### src/rtl/pc_next_ctrl_pkg.sv
// Shared definitions for the next-PC controller: target-select codes,
// controller state encoding and the sequential PC increment.
package pc_ctrl_pkg;

  // Target select codes driven by the decoder
  localparam logic [1:0] PCSEL_SEQ = 2'b00;
  localparam logic [1:0] PCSEL_REG = 2'b01;
  localparam logic [1:0] PCSEL_BR  = 2'b10;
  localparam logic [1:0] PCSEL_JMP = 2'b11;

  // Controller state encoding
  typedef logic [0:0] state_t;
  localparam state_t ST_FETCH = 1'b0;
  localparam state_t ST_FLUSH = 1'b1;

  // Byte distance between consecutive instructions
  localparam int unsigned PC_INC = 4;

endpackage

### src/rtl/pc_next_ctrl_if.sv
// Decode-result and fetch-PC bundle between decoder, next-PC controller and
// fetch. The master modport is the controller; slave is its environment.
interface pc_next_ctrl_if #(
  parameter int PC_W = 32
);

  logic            dec_valid;
  logic            dec_ready;
  logic [1:0]      sel;
  logic            B;
  logic [PC_W-1:0] dec_pc;
  logic [15:0]     imm;
  logic [25:0]     jidx;
  logic [PC_W-1:0] rs_val;
  logic [PC_W-1:0] pc;
  logic            pc_valid;
  logic            pc_ready;
  logic            flush;
  logic            misalign;

  modport master (
    input  dec_valid, sel, B, dec_pc, imm, jidx, rs_val, pc_ready,
    output dec_ready, pc, pc_valid, flush, misalign
  );

  modport slave (
    output dec_valid, sel, B, dec_pc, imm, jidx, rs_val, pc_ready,
    input  dec_ready, pc, pc_valid, flush, misalign
  );

endinterface

### src/rtl/pc_target_calc.sv
// Combinational redirect target calculation from the decoder's select code.
// The jump form keeps the top PC_W-28 bits of dec_pc, so PC_W must exceed 28.
module pc_target_calc
  import pc_ctrl_pkg::*;
#(
  parameter int PC_W = 32
) (
  input  logic [1:0]      sel,
  input  logic [PC_W-1:0] dec_pc,
  input  logic [15:0]     imm,
  input  logic [25:0]     jidx,
  input  logic [PC_W-1:0] rs_val,
  output logic [PC_W-1:0] target,
  output logic            misalign
);

  logic        [PC_W-1:0] seq_pc;
  logic signed [PC_W-1:0] br_off;

  assign seq_pc   = dec_pc + PC_W'(PC_INC);
  assign br_off   = {{(PC_W-18){imm[15]}}, imm, 2'b00};
  assign misalign = (sel == PCSEL_REG) && (rs_val[1:0] != 2'b00);

  // Select the redirect target; all sums wrap modulo 2^PC_W
  always_comb begin
    target = seq_pc;
    case (sel)
      PCSEL_SEQ: target = seq_pc;
      PCSEL_REG: target = {rs_val[PC_W-1:2], 2'b00};
      PCSEL_BR:  target = seq_pc + $unsigned(br_off);
      PCSEL_JMP: target = {dec_pc[PC_W-1:28], jidx, 2'b00};
      default:   target = seq_pc;
    endcase
  end

endmodule

### src/rtl/pc_next_ctrl.sv
// Next-PC controller: holds the fetch PC, advances it on fetch handshakes and
// applies decoder redirects, which flush in-flight fetches and open a fixed
// bubble window before fetch resumes.
module pc_next_ctrl
  import pc_ctrl_pkg::*;
#(
  parameter int              PC_W         = 32,
  parameter logic [PC_W-1:0] RESET_PC     = '0,
  parameter int              FLUSH_CYCLES = 1
) (
  input  logic           clk,
  input  logic           rst,
  pc_next_ctrl_if.master bus
);

  localparam int CNT_W = $clog2(FLUSH_CYCLES + 1);

  state_t          state;
  logic [CNT_W-1:0] cnt;
  logic [PC_W-1:0] pc_q;
  logic [PC_W-1:0] target;
  logic            tgt_misalign;
  logic            active;
  logic            redirect;
  logic            advance;

  pc_target_calc #(
    .PC_W (PC_W)
  ) u_target (
    .sel      (bus.sel),
    .dec_pc   (bus.dec_pc),
    .imm      (bus.imm),
    .jidx     (bus.jidx),
    .rs_val   (bus.rs_val),
    .target   (target),
    .misalign (tgt_misalign)
  );

  // Fetch is offered only outside reset and outside the bubble window. Only a
  // B of exactly 1 redirects, so an unknown B from the decoder's default case
  // falls through to a sequential advance.
  assign active   = !rst && (state == ST_FETCH);
  assign redirect = active && bus.dec_valid && (bus.B === 1'b1);
  assign advance  = active && bus.pc_ready;

  assign bus.pc        = pc_q;
  assign bus.pc_valid  = active;
  assign bus.dec_ready = active;
  assign bus.flush     = redirect;
  assign bus.misalign  = redirect && tgt_misalign;

  // State, bubble counter and PC register; a redirect takes priority over a
  // simultaneous fetch handshake, so no +4 is applied on that edge
  always_ff @(posedge clk or posedge rst) begin
    if (rst) begin
      state <= ST_FETCH;
      cnt   <= '0;
      pc_q  <= RESET_PC;
    end else begin
      case (state)
        ST_FETCH: begin
          if (redirect) begin
            pc_q  <= target;
            state <= ST_FLUSH;
            cnt   <= CNT_W'(FLUSH_CYCLES);
          end else if (advance) begin
            pc_q <= pc_q + PC_W'(PC_INC);
          end
        end
        default: begin
          cnt <= cnt - CNT_W'(1);
          if (cnt == CNT_W'(1)) begin
            state <= ST_FETCH;
          end
        end
      endcase
    end
  end

endmodule
### src/flat_wrapper.sv
// flat-port wrapper written by rule: the top's interface ports become plain ports
module pc_next_ctrl_flat import pc_ctrl_pkg::*;
#(
  parameter int              PC_W         = 32,
  parameter logic [PC_W-1:0] RESET_PC     = '0,
  parameter int              FLUSH_CYCLES = 1
)
  (clk, rst, bus_dec_valid, bus_sel, bus_B, bus_dec_pc, bus_imm, bus_jidx, bus_rs_val, bus_pc_ready, bus_dec_ready, bus_pc, bus_pc_valid, bus_flush, bus_misalign);
  pc_next_ctrl_if #(.PC_W(PC_W)) bus_i ();
  input  logic clk;
  input  logic rst;
  input wire logic [$bits(bus_i.dec_valid)-1:0] bus_dec_valid;
  input wire logic [$bits(bus_i.sel)-1:0] bus_sel;
  input wire logic [$bits(bus_i.B)-1:0] bus_B;
  input wire logic [$bits(bus_i.dec_pc)-1:0] bus_dec_pc;
  input wire logic [$bits(bus_i.imm)-1:0] bus_imm;
  input wire logic [$bits(bus_i.jidx)-1:0] bus_jidx;
  input wire logic [$bits(bus_i.rs_val)-1:0] bus_rs_val;
  input wire logic [$bits(bus_i.pc_ready)-1:0] bus_pc_ready;
  output wire logic [$bits(bus_i.dec_ready)-1:0] bus_dec_ready;
  output wire logic [$bits(bus_i.pc)-1:0] bus_pc;
  output wire logic [$bits(bus_i.pc_valid)-1:0] bus_pc_valid;
  output wire logic [$bits(bus_i.flush)-1:0] bus_flush;
  output wire logic [$bits(bus_i.misalign)-1:0] bus_misalign;
  assign bus_i.dec_valid = bus_dec_valid;
  assign bus_i.sel = bus_sel;
  assign bus_i.B = bus_B;
  assign bus_i.dec_pc = bus_dec_pc;
  assign bus_i.imm = bus_imm;
  assign bus_i.jidx = bus_jidx;
  assign bus_i.rs_val = bus_rs_val;
  assign bus_i.pc_ready = bus_pc_ready;
  assign bus_dec_ready = bus_i.dec_ready;
  assign bus_pc = bus_i.pc;
  assign bus_pc_valid = bus_i.pc_valid;
  assign bus_flush = bus_i.flush;
  assign bus_misalign = bus_i.misalign;
  pc_next_ctrl #(.PC_W(PC_W), .RESET_PC(RESET_PC), .FLUSH_CYCLES(FLUSH_CYCLES)) u_core (.clk(clk), .rst(rst), .bus(bus_i));
endmodule
### config.mk
export PLATFORM = asap7
export DESIGN_NAME = pc_next_ctrl_flat
export DESIGN_NICKNAME = d
export VERILOG_FILES = /design/src/rtl/pc_next_ctrl_pkg.sv /design/src/rtl/pc_next_ctrl_if.sv /design/src/rtl/pc_target_calc.sv /design/src/rtl/pc_next_ctrl.sv /design/src/flat_wrapper.sv
export SDC_FILE = /design/constraint.sdc
export NUM_CORES = 1
export LEC_CHECK = 0
export BUFFER_PORTS_ARGS = -buffer_cell BUFx2_ASAP7_75t_R
export CORE_MARGIN = 1.2
export CORE_UTILIZATION = 40
export CORNER = BC
export DETAILED_ROUTE_END_ITERATION = 8
export PLACE_DENSITY_LB_ADDON = 0.08
export REMOVE_ABC_BUFFERS = 1
export SYNTH_ARGS = -nofsm -noshare
export SYNTH_HDL_FRONTEND = slang
export SYNTH_HIERARCHICAL = 1
export SYNTH_MINIMUM_KEEP_SIZE = 0
export SYNTH_SLANG_ARGS = --single-unit
### constraint.sdc
# times in ps, capacitances in fF
create_clock -name clk -period 350 [get_ports clk]
set_clock_uncertainty 5 [all_clocks]
set_input_delay 0 -clock clk [delete_from_list [all_inputs] [get_ports clk]]
set_output_delay 0 -clock clk [all_outputs]
set_load 2 [all_outputs]
After elaboration in Yosys (flattened, before gate mapping)

Cells that the tools add are included.

Register bits: 34

Reductions and logical operators: 12
Bitwise operators: 1
Add/sub/neg operators: 4
Muxes and demuxes: 8
Eq/ne operators: 4

Operator list:

| operator                                             | count |
|---|---|
| case mux 32 bit (4 select lines)                     | 1 |
| adder 32 x 3 -> 32 bit (second input constant)       | 2 |
| two-way mux 32 bit                                   | 2 |
| adder 32 bit                                         | 1 |
| logical AND 1 bit                                    | 6 |
| nonzero test 2 bit                                   | 3 |
| two-way mux 1 bit                                    | 5 |
| equality test 2 bit (second input constant)          | 2 |
| equality test 2 x 1 -> 1 bit (second input constant) | 1 |
| logical NOT 2 bit                                    | 1 |
| AND reduction 2 bit                                  | 1 |
| === test 1 bit (second input constant)               | 1 |
| logical NOT 1 bit                                    | 1 |
| NOT 1 bit                                            | 1 |
| subtractor 1 bit (second input constant)             | 1 |

Longest topological paths before layout

Gate-level depths: netlist of run 1.

Depth after elaboration: 6
Depth in mapped cells: 16
Gate-level depth less buffers: 14

Modules after synthesis

Netlist of run 1, hierarchy kept.

By module, submodules not included:

| module         | cells an instance | sequential area each (um2) | times used | area each (um2) |
|---|---|---|---|---|
| pc_target_calc | 516               | 0.000                      | 1          | 56.410 |
| pc_next_ctrl   | 232               | 12.889                     | 1          | 31.580 |

Worst setup path after synthesis of run 1

OpenSTA, ideal clock, no wires.

Kind: in2reg
From: input bus_dec_pc[3]
To: register u_core.pc_q[29] (netlist: u_core/bus.pc[29])
Data arrival time: 333.2 ps
Stages on the path: 16
Buffers on the path: 2
Slack: -2.9 ps
Setup time: 14.7 ps
Data required time: 330.3 ps
Cells stage by stage: BUFx6f AND5x2 BUFx6f AND4x2 XOR2x2 XOR2x1 AND4x1 AND2x2 AO221x1 AND5x2 OR5x2 AOI211x1 AO21x1 AOI21x1 AND2x2 AO21x1

Word-level cells in the longest chain between the ends: 4

RTL lines:

| what                               | line                 | text |
|---|---|---|
| start, declared                    | flat_wrapper.sv:15   | `input wire logic [$bits(bus_i.dec_pc)-1:0] bus_dec_pc;` |
| adder 32 x 3 -> 32 bit *           | pc_target_calc.sv:20 | `assign seq_pc = dec_pc + PC_W'(PC_INC);` |
| adder 32 bit                       | pc_target_calc.sv:30 | `PCSEL_BR: target = seq_pc + $unsigned(br_off);` |
| case mux 32 bit (4 select lines) * | pc_target_calc.sv:27 | `case (sel)` |
| named net u_core.target[29]        | pc_next_ctrl.sv:21   | `logic [PC_W-1:0] target;` |
| two-way mux 32 bit *               | pc_next_ctrl.sv:62   | `if (redirect) begin` |
| end signal, assigned               | pc_next_ctrl.sv:63   | `pc_q <= target;` |
| end signal, assigned               | pc_next_ctrl.sv:67   | `pc_q <= pc_q + PC_W'(PC_INC);` |
| end, declared                      | pc_next_ctrl.sv:20   | `logic [PC_W-1:0] pc_q;` |

The timed path passes the listed nets; every way through them passes the cells marked *.
A chain may end at the register's enable or synchronous reset.

Worst setup path in the final report of run 1

From: input bus_dec_pc[5]
To: register u_core.pc_q[31] (netlist: u_core/bus.pc[31])

The elaborated chain is that of the path after synthesis.

==> reports/qor.yml, run 1 <==
grt_pass1_wl_um: 3790
leakagePower_nw: 69.0
ys_ff_latch: 34
fill_cells: 1258
synth_area_leaders: "DFFASRHQNx1 15%, XNOR2x2 13%, AO21x1 9.0%"
m4_usage_pct: 1.58
power.density_nw_per_um2: 8330
relSlewSlack_pct: 52.7
final_nets: 1109
syn-instance-count: 748
endpoint: "u_core/bus.pc[31]"
clk_latency_ps: 41
swShare_pct: 38.7
fin_setup_tns_ps: 0
grt_max_degree: 35
core-area_sq_um: 215
worst_pin_slew_ps: 151
gr-total-overflow: 0
final-max-slew-violation-count: 0
place.port_buffers: 148
synth_cell_type_count: 45
ant_nets: 0
cp_max_fo: 8
ios: 149
arrival_ps: 353
rr_endpoint: "u_core/bus.pc[25]"
ctsRootBufferMaster: "BUFx4"
drt_iter0_drc: 183
fp.dieW_um: 17.2
p_sw_uw: 353
clk_pin_slew_ps: 16
endpoint_kind: "flop"
finalPower_uw: 913
avgSynthCellArea_sq_um: 0.118
dp_hpwl_um: 1990
drc_errors: 0
r2r_slack_ps: 101
place_congestion: 0.563
synthTopCellsByCount: "91 x AO21x1, 75 x AND2x2, 70 x XNOR2x2"
reg2reg_depth: 5
yosys_warnings: 34
synth_ff_type: "DFFASRHQNx1"
p_int_uw: 560
busiest_layer: "M2"
cp-startpoint: "bus_dec_pc[5]"
max_freq_ghz: 3.11
wirelength_um: 2390
comb_power_share_pct: 63.1
final_area_sq_um: 110
p_clk_share_pct: 10.1
diodes: 0
worstSetupPathType: "primary input to flop"
hold_class: "primary input to flop"
yosysSeqAreaShare_pct: 14.6
worst_hold_slack_ps: 2.27
drive_gt1_share_pct: 52.6
peakVddDrop_mv: 3.78
die_y_um: 17.2
synth_top_area_share_pct: 14.6
cts_tree: "built"
num_rows: 54
grtUsageTotal_pct: 9.49
yosysTopAreaCell: "DFFASRHQNx1"
via_count: 8017
cts_buffers: 5
finalCritPeriodShare_pct: 91.7
startpoint_type: "primary input"
final-seq-area_sq_um: 12.9
hold_viol: 0
cp_data_required_time_ps: 382
grt_pass1_vias: 7665
syn_to_final_growth_pct: 24.6
setup_viol: 0
design.die.area_sq_um: 297
start_util_pct: 40.9
status: "finished clean"
clockBufferDepth: 2
netlist_area_sq_um: 88.0
rsz0062_at_grt: "no"
cts_sinks: 34
grt_use_m2_pct: 21.7
wl_per_cell_um: 2.17
sequentialPowerShare_pct: 26.8
layout_min_cycle_time_ps: 321
r2r-start: "u_core/bus.pc[7]"
vias_per_cell: 7.26
maxCapViolations: 0
htree_num_levels: 2
grt_use_m3_pct: 19.6
synth.most_common_cell: "AO21x1"
cts_resized: 0
dr.pass1.iters: 4
multi_input_area_sq_um: 68.1
dpl-instance-area_sq_um: 107
async_reset_ff_share_pct: 100
[what timing repair did]
item	4_1_cts	5_1_grt
hold endpoints to repair	51	0
setup buffers	0	0
hold buffers	24	0
[cells in the final DEF (no fill, tap or decap), types with 8 or more instances in the layout]
| master | n |
|---|---|
| AND2x2 | 75 |
| AND3x1 | 29 |
| AND4x1 | 29 |
| AND5x1 | 9 |
| AO21x1 | 91 |
| AO221x1 | 16 |
| AOI21x1 | 14 |
| BUFx2 | 174 |
| BUFx3 | 78 |
| DFFASRHQNx1 | 34 |
| INVx1 | 69 |
| NAND2x1 | 29 |
| NAND3x1 | 9 |
| NOR2x1 | 9 |
| OA211x2 | 28 |
| OA21x2 | 19 |
| OAI21x1 | 11 |
| OR2x2 | 20 |
| OR3x1 | 21 |
| OR4x1 | 22 |
| OR5x1 | 13 |
| TIEHIx1 | 34 |
| XNOR2x1 | 8 |
| XNOR2x2 | 70 |
| XOR2x2 | 25 |
[cell type report]
class                   count  area share [%]
clock inverters             1          0.0665
tie cells                  34            1.36
multi-input cells         596            62.1
well taps                 108            2.87
clock buffers               7           0.598
flip-flops and latches     34            11.8
repair buffers            256            18.5
inverters                  69            2.75
[cell families (layout without fill, tap and decap cells)]
| logic type | Yosys count | in the layout | share of synthesized area [%] |
|---|---|---|---|
| buf+inv | 117 | 333 | 7.87 |
| fa+ha+maj | 5 | 5 | 0.746 |
| compound gates | 216 | 216 | 27.6 |
| other cells | 1 | 34 | 0.0497 |
| simple gates | 271 | 271 | 30.0 |
| flops | 34 | 34 | 14.6 |
| xor+xnor | 104 | 104 | 19.1 |
[worst min path at each step]
stage                             start               end  slack [ps]  cells past startpoint
after floorplan             bus_jidx[1]  u_core/bus.pc[3]          12                      2
after global placement      bus_jidx[1]  u_core/bus.pc[3]          26                      3
after detailed placement    bus_jidx[1]  u_core/bus.pc[3]          26                      3
after CTS                 bus_dec_pc[0]  u_core/bus.pc[0]         0.6                      5
after global routing      bus_dec_pc[0]  u_core/bus.pc[0]           2                      5
final                     bus_dec_pc[0]  u_core/bus.pc[0]           2                      5
[power by group through the flow]
| stage | registers [mW] | logic [mW] | clock network [mW] |
|---|---|---|---|
| 4_1_cts | 0.245 | 0.579 | 0.0940 |
| 3_3_place_gp | 0.247 | 0.568 | 0 |
| 5_1_grt | 0.249 | 0.603 | 0.0978 |
| 3_5_place_dp | 0.249 | 0.571 | 0 |
| 6_report | 0.245 | 0.576 | 0.0921 |
| 2_1_floorplan | 0.242 | 0.402 | 0 |
[layer usage]
| metal | share of wire [%] | vias up | wire (um) |
|---|---|---|---|
| M3 | 49 | 438 | 1170 |
| M7 | 0 | - | 0 |
| M1 | - | 3144 | - |
| M2 | 39 | 4333 | 944 |
| M6 | 0 | 0 | 0 |
| M4 | 7.1 | 102 | 170 |
| M5 | 4.7 | 0 | 112 |
[state kept, by name, summed over array words and instances, names as in the netlist]
register,flops
u_core/cnt,1
u_core/bus.pc,32
u_core/state,1
[per-stage QoR]
step | std cells | setup slack, ps | util [%]
final | 1105 | 28.9 | 51.0
after global routing | 1105 | 23.8 | 51.0
after CTS | 1105 | 32.5 | 51.0
after detailed placement | 1073 | -10.2 | 49.9
after global placement | 1073 | -7.74 | 49.9
after floorplan | 733 | -18.7 | -
[worst max-delay path, stage by stage]
cell     delay, ps
BUFx2           12
AND5x2          38
BUFx3           24
XNOR2x2         25
XNOR2x2         27
AND2x2          15
AO221x1         26
AO31x2          18
AO21x1          17
AO32x1          27
AO22x1          27
AND4x1          15
OR4x1           24
OA211x2         26
OR2x2           16
OA21x2          12
No activity file was read; power rests on OpenSTA's default activity.
==> inputs of run 2 (changes only) <==
CORE_ASPECT_RATIO = 1.1   (was not set)
==> run 2 against run 1 <==
Global-route usage decreased by 0.34 points. Register-to-register slack got worse by 5 ps. Clock power increased by 1%. Non-clock buffer count decreased by 9. Flip-flop and latch count unchanged. Final cell count decreased by 0.27%. Fmax decreased by 1.2%. Via count decreased by 2.0%. Final area decreased by 0.52%. Hold slack got worse by 0.62 ps. Die area about the same. Total power decreased by 0.46%.
==> reports/qor.yml, run 2 (synthesized netlist as in run 1, its figures left out) <==
status: "finished clean"  # unchanged
cts_sinks: 34  # unchanged
final_util_pct: 50.3  # was 51.0%
cpPeakStageDelay_ps: 44  # was 38 ps
leakagePower_nw: 68.6  # was 69.0 nW
placedCellCount: 1069  # was 1073
worst_pin_slew_ps: 152  # was 151 ps
hold_class: "primary input to flop"  # unchanged
layout_common_cells: "175 x BUFx2, 91 x AO21x1, 75 x AND2x2, 70 x XNOR2x2, 69 x INVx1"  # was 174 x BUFx2, 91 x AO21x1, 78 x BUFx3, 75 x AND2x2, 70 x XNOR2x2
grtUsageTotal_pct: 9.15  # was 9.49%
drive_gt1_share_pct: 52.1  # was 52.6%
ios: 149  # unchanged
final_common_cell: "BUFx2"  # unchanged
core-area_sq_um: 217  # was 215 sq um
max_freq_ghz: 3.08  # was 3.11 GHz
setup_viol: 0  # unchanged
fp.dieW_um: 16.5  # was 17.2 um
relSlewSlack_pct: 52.6  # was 52.7%
clk_latency_ps: 42  # was 41 ps
num_rows: 57  # was 54
clockBufferDepth: 2  # unchanged
startpoint_type: "primary input"  # unchanged
arrival_ps: 348  # was 353 ps
peakVddDrop_mv: 2.18  # was 3.78 mV
layout_min_cycle_time_ps: 325  # was 321 ps
wirelength_um: 2330  # was 2390 um
final-max-slew-violation-count: 0  # unchanged
cp_data_required_time_ps: 373  # was 382 ps
grt_pass1_vias: 7475  # was 7665
grt_pass1_wl_um: 3640  # was 3790 um
die_y_um: 18.0  # was 17.2 um
gr-total-overflow: 0  # unchanged
start_util_pct: 40.6  # was 40.9%
wl_per_cell_um: 2.11  # was 2.17 um
crit_top_cell: "AO21x1"  # was XNOR2x2
vias_per_cell: 7.13  # was 7.26
rsz0062_at_grt: "no"  # unchanged
endpoint_kind: "flop"  # unchanged
highest_layer: "M5"  # unchanged
cts_buffers: 5  # unchanged
largest_reg_flops: 32  # unchanged
worstSetupPathType: "primary input to flop"  # unchanged
dp_hpwl_um: 1940  # was 1990 um
hold_viol: 0  # unchanged
wl_m3_um: 1140  # was 1170 um
ctsRootBufferMaster: "BUFx4"  # unchanged
finalCritPeriodShare_pct: 92.8  # was 91.7%
place_congestion: 0.573  # was 0.563
design.die.area_sq_um: 297  # about the same
via_count: 7859  # was 8017
instances_no_fill: 1102  # was 1105
drt-m2-wl_um: 916  # was 944 um
fill_cells: 1243  # was 1258
diodes: 0  # unchanged
drc_errors: 0  # unchanged
slowest_stage: "AND5x2"  # unchanged
postCtsSetupRepairBufs: 0  # unchanged
htree_num_levels: 2  # unchanged
place.port_buffers: 148  # unchanged
grt_max_degree: 35  # unchanged
final_nets: 1100  # was 1109
power.density_nw_per_um2: 8340  # was 8330 nW/um^2
syn_to_final_growth_pct: 24.0  # was 24.6%
ant_nets: 0  # unchanged
cts_tree: "built"  # unchanged
cp_cell_sequence: "BUFx2 -> AND5x2 -> AND4x1 -> BUFx6f -> AO21x1 -> AND4x1 -> AO33x2 -> AND2x2 -> AO221x1 -> AND5x2 -> OR5x2 -> AOI211x1 -> AO21x1 -> AOI21x1 -> AND2x2 -> AO21x1"  # was BUFx2 -> AND5x2 -> BUFx3 -> XNOR2x2 -> XNOR2x2 -> AND2x2 -> AO221x1 -> AO31x2 -> AO21x1 -> AO32x1 -> AO22x1 -> AND4x1 -> OR4x1 -> OA211x2 -> OR2x2 -> OA21x2
dr.pass1.iters: 4  # unchanged
maxCapViolations: 0  # unchanged
clk_pin_slew_ps: 16  # about the same
route.m4.wl_um: 165  # was 170 um
drt_iter0_drc: 152  # was 183
cp_max_fo: 12  # was 8
## run 2: final cells by class
| cell class | instances | area (sq um) | area share [%] |
|---|---|---|---|
| clock buffer | 7 | 0.656 | 0.602 |
| tap | 114 | 3.32 | 3.05 |
| inverter | 69 | 3.02 | 2.77 |
| timing repair buffer | 247 | 19.5 | 17.9 |
| multi-input combinational | 596 | 68.1 | 62.5 |
| sequential | 34 | 12.9 | 11.8 |
| tie | 34 | 1.49 | 1.36 |
| clock inverter | 1 | 0.0729 | 0.0668 |
## run 2: metal layers
metal	GRT usage (%)	vias to the layer above
M1	-	3122
M2	20.6	4198
M3	19.3	443
M4	1.63	96
M5	2.71	0
M6	0	0
M7	0	-
## run 2: path summary, 6_finish.rpt
kind,slack (ps),from,endpoint,cells past startpoint
max in group asynchronous,306,rst,u_core/bus.pc[4],5
worst max register to register,96,u_core/bus.pc[7],u_core/bus.pc[25],5
worst max-delay path,25,bus_dec_pc[5],u_core/bus.pc[29],16
min in group asynchronous,9,rst,u_core/bus.pc[0],5
worst min-delay path,2,bus_rs_val[2],u_core/bus.pc[2],5
worst min register to register,43,u_core/cnt,u_core/state,1
## run 2: through the flow
step	instance area (sq um)	setup WS (ps)	TNS [ps]	hold WS, ps	total power [mW]
after floorplan	85.5	-18.7	-40.6	11.5	0.644
after global placement	107	-12.0	-38.0	25.1	0.812
after detailed placement	107	-15.0	-55.5	25.7	0.815
after CTS	109	28.3	0	0.0818	0.913
after global routing	109	17.6	0	1.79	0.947
final	109	25.1	0	1.65	0.909
## run 2: worst max-delay path, delay by kind of cell
kind / cells / cell delay [ps]
buf+inv: 2 / 29
compound gates: 7 / 126
simple gates: 7 / 186
## run 2: report_power, final
part	switching [mW]	internal [mW]	leakage (nW)
registers	0.0522	0.193	3.90
clock network	0.0504	0.0429	0.516
logic	0.249	0.321	64.1
total	0.352	0.558	68.6
## run 2: what timing repair did
action,4_1_cts,5_1_grt
hold buffers,23,2
resized for setup,0,0
hold endpoints to repair,51,2
==> inputs of run 3 (changes only) <==
ABC_CLOCK_PERIOD_IN_PS = 300   (was not set)
PLACE_DENSITY_LB_ADDON = 0.2   (was 0.08)
clock period = 300 ps   (was 350 ps; I/O delays follow)
==> run 3 against run 2 <==
The run now ends with negative setup slack unresolved. Combinational power rose by 24%. First-iteration DRC count rose by 3.3%. Global-route usage barely moved. Flip-flop and latch count did not move. Register-to-register slack got worse by 50 ps. Via count rose by 2.7%. Total power rose by 20%. Final cell count rose by 7.2%. Critical path type unchanged. Critical endpoint unchanged.
==> reports/qor.yml, run 3 (synthesized netlist as in run 1, its figures left out) <==
core-area_sq_um: 217  # unchanged
diodes: 0  # unchanged
syn_to_final_growth_pct: 33.1  # was 24.0%
drc_errors: 0  # unchanged
reg2reg_depth: 5  # unchanged
htree_num_levels: 2  # unchanged
status: "finished, violations left"  # was finished clean
failed_checks: "negative setup slack"
hp-start: "bus_jidx[19]"  # was bus_rs_val[2]
setup_viol: 2  # was 0
startpoint_type: "primary input"  # unchanged
largest_reg_flops: 32  # unchanged
vias_per_cell: 6.83  # was 7.13
die_y_um: 18.0  # unchanged
dr.pass1.iters: 4  # unchanged
place_congestion: 0.587  # was 0.573
cts_buffers: 5  # unchanged
grt_max_degree: 35  # unchanged
final_nets: 1180  # was 1100
cp_max_fo: 6  # was 12
max_freq_ghz: 3.32
cts_tree: "built"  # unchanged
gr-total-overflow: 0  # unchanged
drt-m2-wl_um: 881  # was 916 um
wirelength_um: 2300  # was 2330 um
wl_per_cell_um: 1.95  # was 2.11 um
arrival_ps: 324  # was 348 ps
dp_hpwl_um: 1930  # was 1940 um
num_rows: 57  # unchanged
final_area_sq_um: 117  # was 109 sq um
maxCapViolations: 0  # unchanged
final-seq-area_sq_um: 12.9  # unchanged
cp_data_required_time_ps: 323  # was 373 ps
start_util_pct: 40.6  # unchanged
worstSetupPathType: "primary input to flop"  # unchanged
peakVddDrop_mv: 2.64  # was 2.18 mV
fill_cells: 1280  # was 1243
clockBufferDepth: 2  # unchanged
worst_pin_slew_ps: 96.1  # was 152 ps
finalCritPeriodShare_pct: 100
ctsRootBufferMaster: "BUFx4"  # unchanged
ios: 149  # unchanged
grt_pass1_vias: 7638  # was 7475
drt_iter0_drc: 157  # was 152
rsz0062_at_grt: "yes"  # was no
r2r-start: "u_core/bus.pc[7]"  # unchanged
clk_pin_slew_ps: 15  # was 16 ps
cp-startpoint: "bus_dec_pc[5]"  # unchanged
multi_input_area_sq_um: 68.5  # was 68.1 sq um
highest_layer: "M5"  # unchanged
slowest_stage: "OR5x2"  # was AND5x2
ant_nets: 0  # unchanged
setup_ws_ps: -1.07  # was 25.1 ps
grt_pass1_wl_um: 3630  # was 3640 um
fp.dieW_um: 16.5  # unchanged
cpPeakStageDelay_ps: 39  # was 44 ps
route.m4.wl_um: 157  # was 165 um
worstHoldPathCells: 4  # was 5
hold_class: "primary input to flop"  # unchanged
power.density_nw_per_um2: 9340  # was 8340 nW/um^2
grtUsageTotal_pct: 9.13  # was 9.15%
hold_viol: 0  # unchanged
fin_setup_tns_ps: -1.12  # was 0 ps
wl_m3_um: 1130  # was 1140 um
via_count: 8069  # was 7859
leakagePower_nw: 76.0  # was 68.6 nW
final-max-slew-violation-count: 0  # unchanged
design.die.area_sq_um: 297  # unchanged
dpl-instance-area_sq_um: 113  # was 107 sq um
place.port_buffers: 148  # unchanged
endpoint_kind: "flop"  # unchanged
clk_latency_ps: 41  # was 42 ps
relSlewSlack_pct: 70.0  # was 52.6%
layout_min_cycle_time_ps: 301
cts_sinks: 34  # unchanged
cp_cell_sequence: "BUFx6f -> AND5x2 -> AND4x1 -> BUFx3 -> XNOR2x2 -> AND3x1 -> AO33x2 -> AND2x2 -> AO221x1 -> AND5x2 -> OR5x2 -> AO32x1 -> AOI21x1 -> AND2x2 -> AO21x1"  # was BUFx2 -> AND5x2 -> AND4x1 -> BUFx6f -> AO21x1 -> AND4x1 -> AO33x2 -> AND2x2 -> AO221x1 -> AND5x2 -> OR5x2 -> AOI211x1 -> AO21x1 -> AOI21x1 -> AND2x2 -> AO21x1
drive_gt1_share_pct: 56.6  # was 52.1%
final_common_cell: "BUFx2"  # unchanged
layout_common_cells: "167 x BUFx2, 142 x BUFx3, 88 x AO21x1, 74 x AND2x2, 70 x XNOR2x2"  # was 175 x BUFx2, 91 x AO21x1, 75 x AND2x2, 70 x XNOR2x2, 69 x INVx1
## run 3: cell types whose count changed in the layout (fill, tap and decap cells not counted), moves of 3 or more
cell	delta
AO21x1	-3
BUFx3	+75
AO21x2	+3
BUFx2	-8
BUFx6f	+10
## run 3: cell type report
class | count | area share [%]
Clock buffer | 6 | 0.498
Inverter | 69 | 2.58
Timing Repair Buffer | 327 | 23.3
Sequential cell | 34 | 11.0
Tie cell | 34 | 1.27
Clock inverter | 1 | 0.0747
Tap cell | 114 | 2.84
Multi-Input combinational cell | 596 | 58.5
## run 3: routing by layer
layer / global-route usage, % / vias to the layer above
M1: - / 3283
M2: 20.5 / 4240
M3: 19.3 / 429
M4: 1.19 / 117
M5: 3.28 / 0
M6: 0 / 0
M7: 0 / -
## run 3: worst paths after layout
path	endpoint	slack [ps]
hold / removal	u_core/bus.pc[21]	0.05
min in group asynchronous	u_core/bus.pc[17]	3
setup / recovery	u_core/bus.pc[29]	-1
setup reg to reg	u_core/bus.pc[25]	46
max in group asynchronous	u_core/bus.pc[21]	252
hold reg to reg	u_core/state	42
## run 3: metrics by stage
| stage | worst slack [ps] | util (%) | power, mW | std cells | hold WS [ps] |
|---|---|---|---|---|---|
| finish | -1.07 | 54.0 | 1.09 | 1181 | 0.0496 |
| global route | -6.83 | 54.0 | 1.14 | 1181 | 1.03 |
| CTS | -0.582 | 53.5 | 1.09 | 1173 | 0.0260 |
| detailed placement | -54.2 | 52.1 | 0.980 | 1140 | 25.4 |
| global placement | -52.9 | 52.1 | 0.977 | 1140 | 25.6 |
| floorplan | -68.7 | - | 0.751 | 733 | 11.5 |
## run 3: worst max-delay path, delay by kind of cell
kind,cells,cell delay [ps]
compound gates,5,100
xor+xnor,1,27
buf+inv,2,26
simple gates,7,166
## run 3: power breakdown
group | switching (mW) | internal [mW] | leakage (nW)
Sequential | 0.0604 | 0.226 | 3.90
Clock | 0.0569 | 0.0462 | 0.489
Combinational | 0.298 | 0.407 | 71.6
Total | 0.415 | 0.679 | 76.0
## run 3: what timing repair did
item	CTS	global route
setup buffers	4	7
pin swaps	12	24
hold buffers	22	0
resized for setup	20	8
gates cloned	0	1
setup endpoints to repair	7	6
hold endpoints to repair	48	0
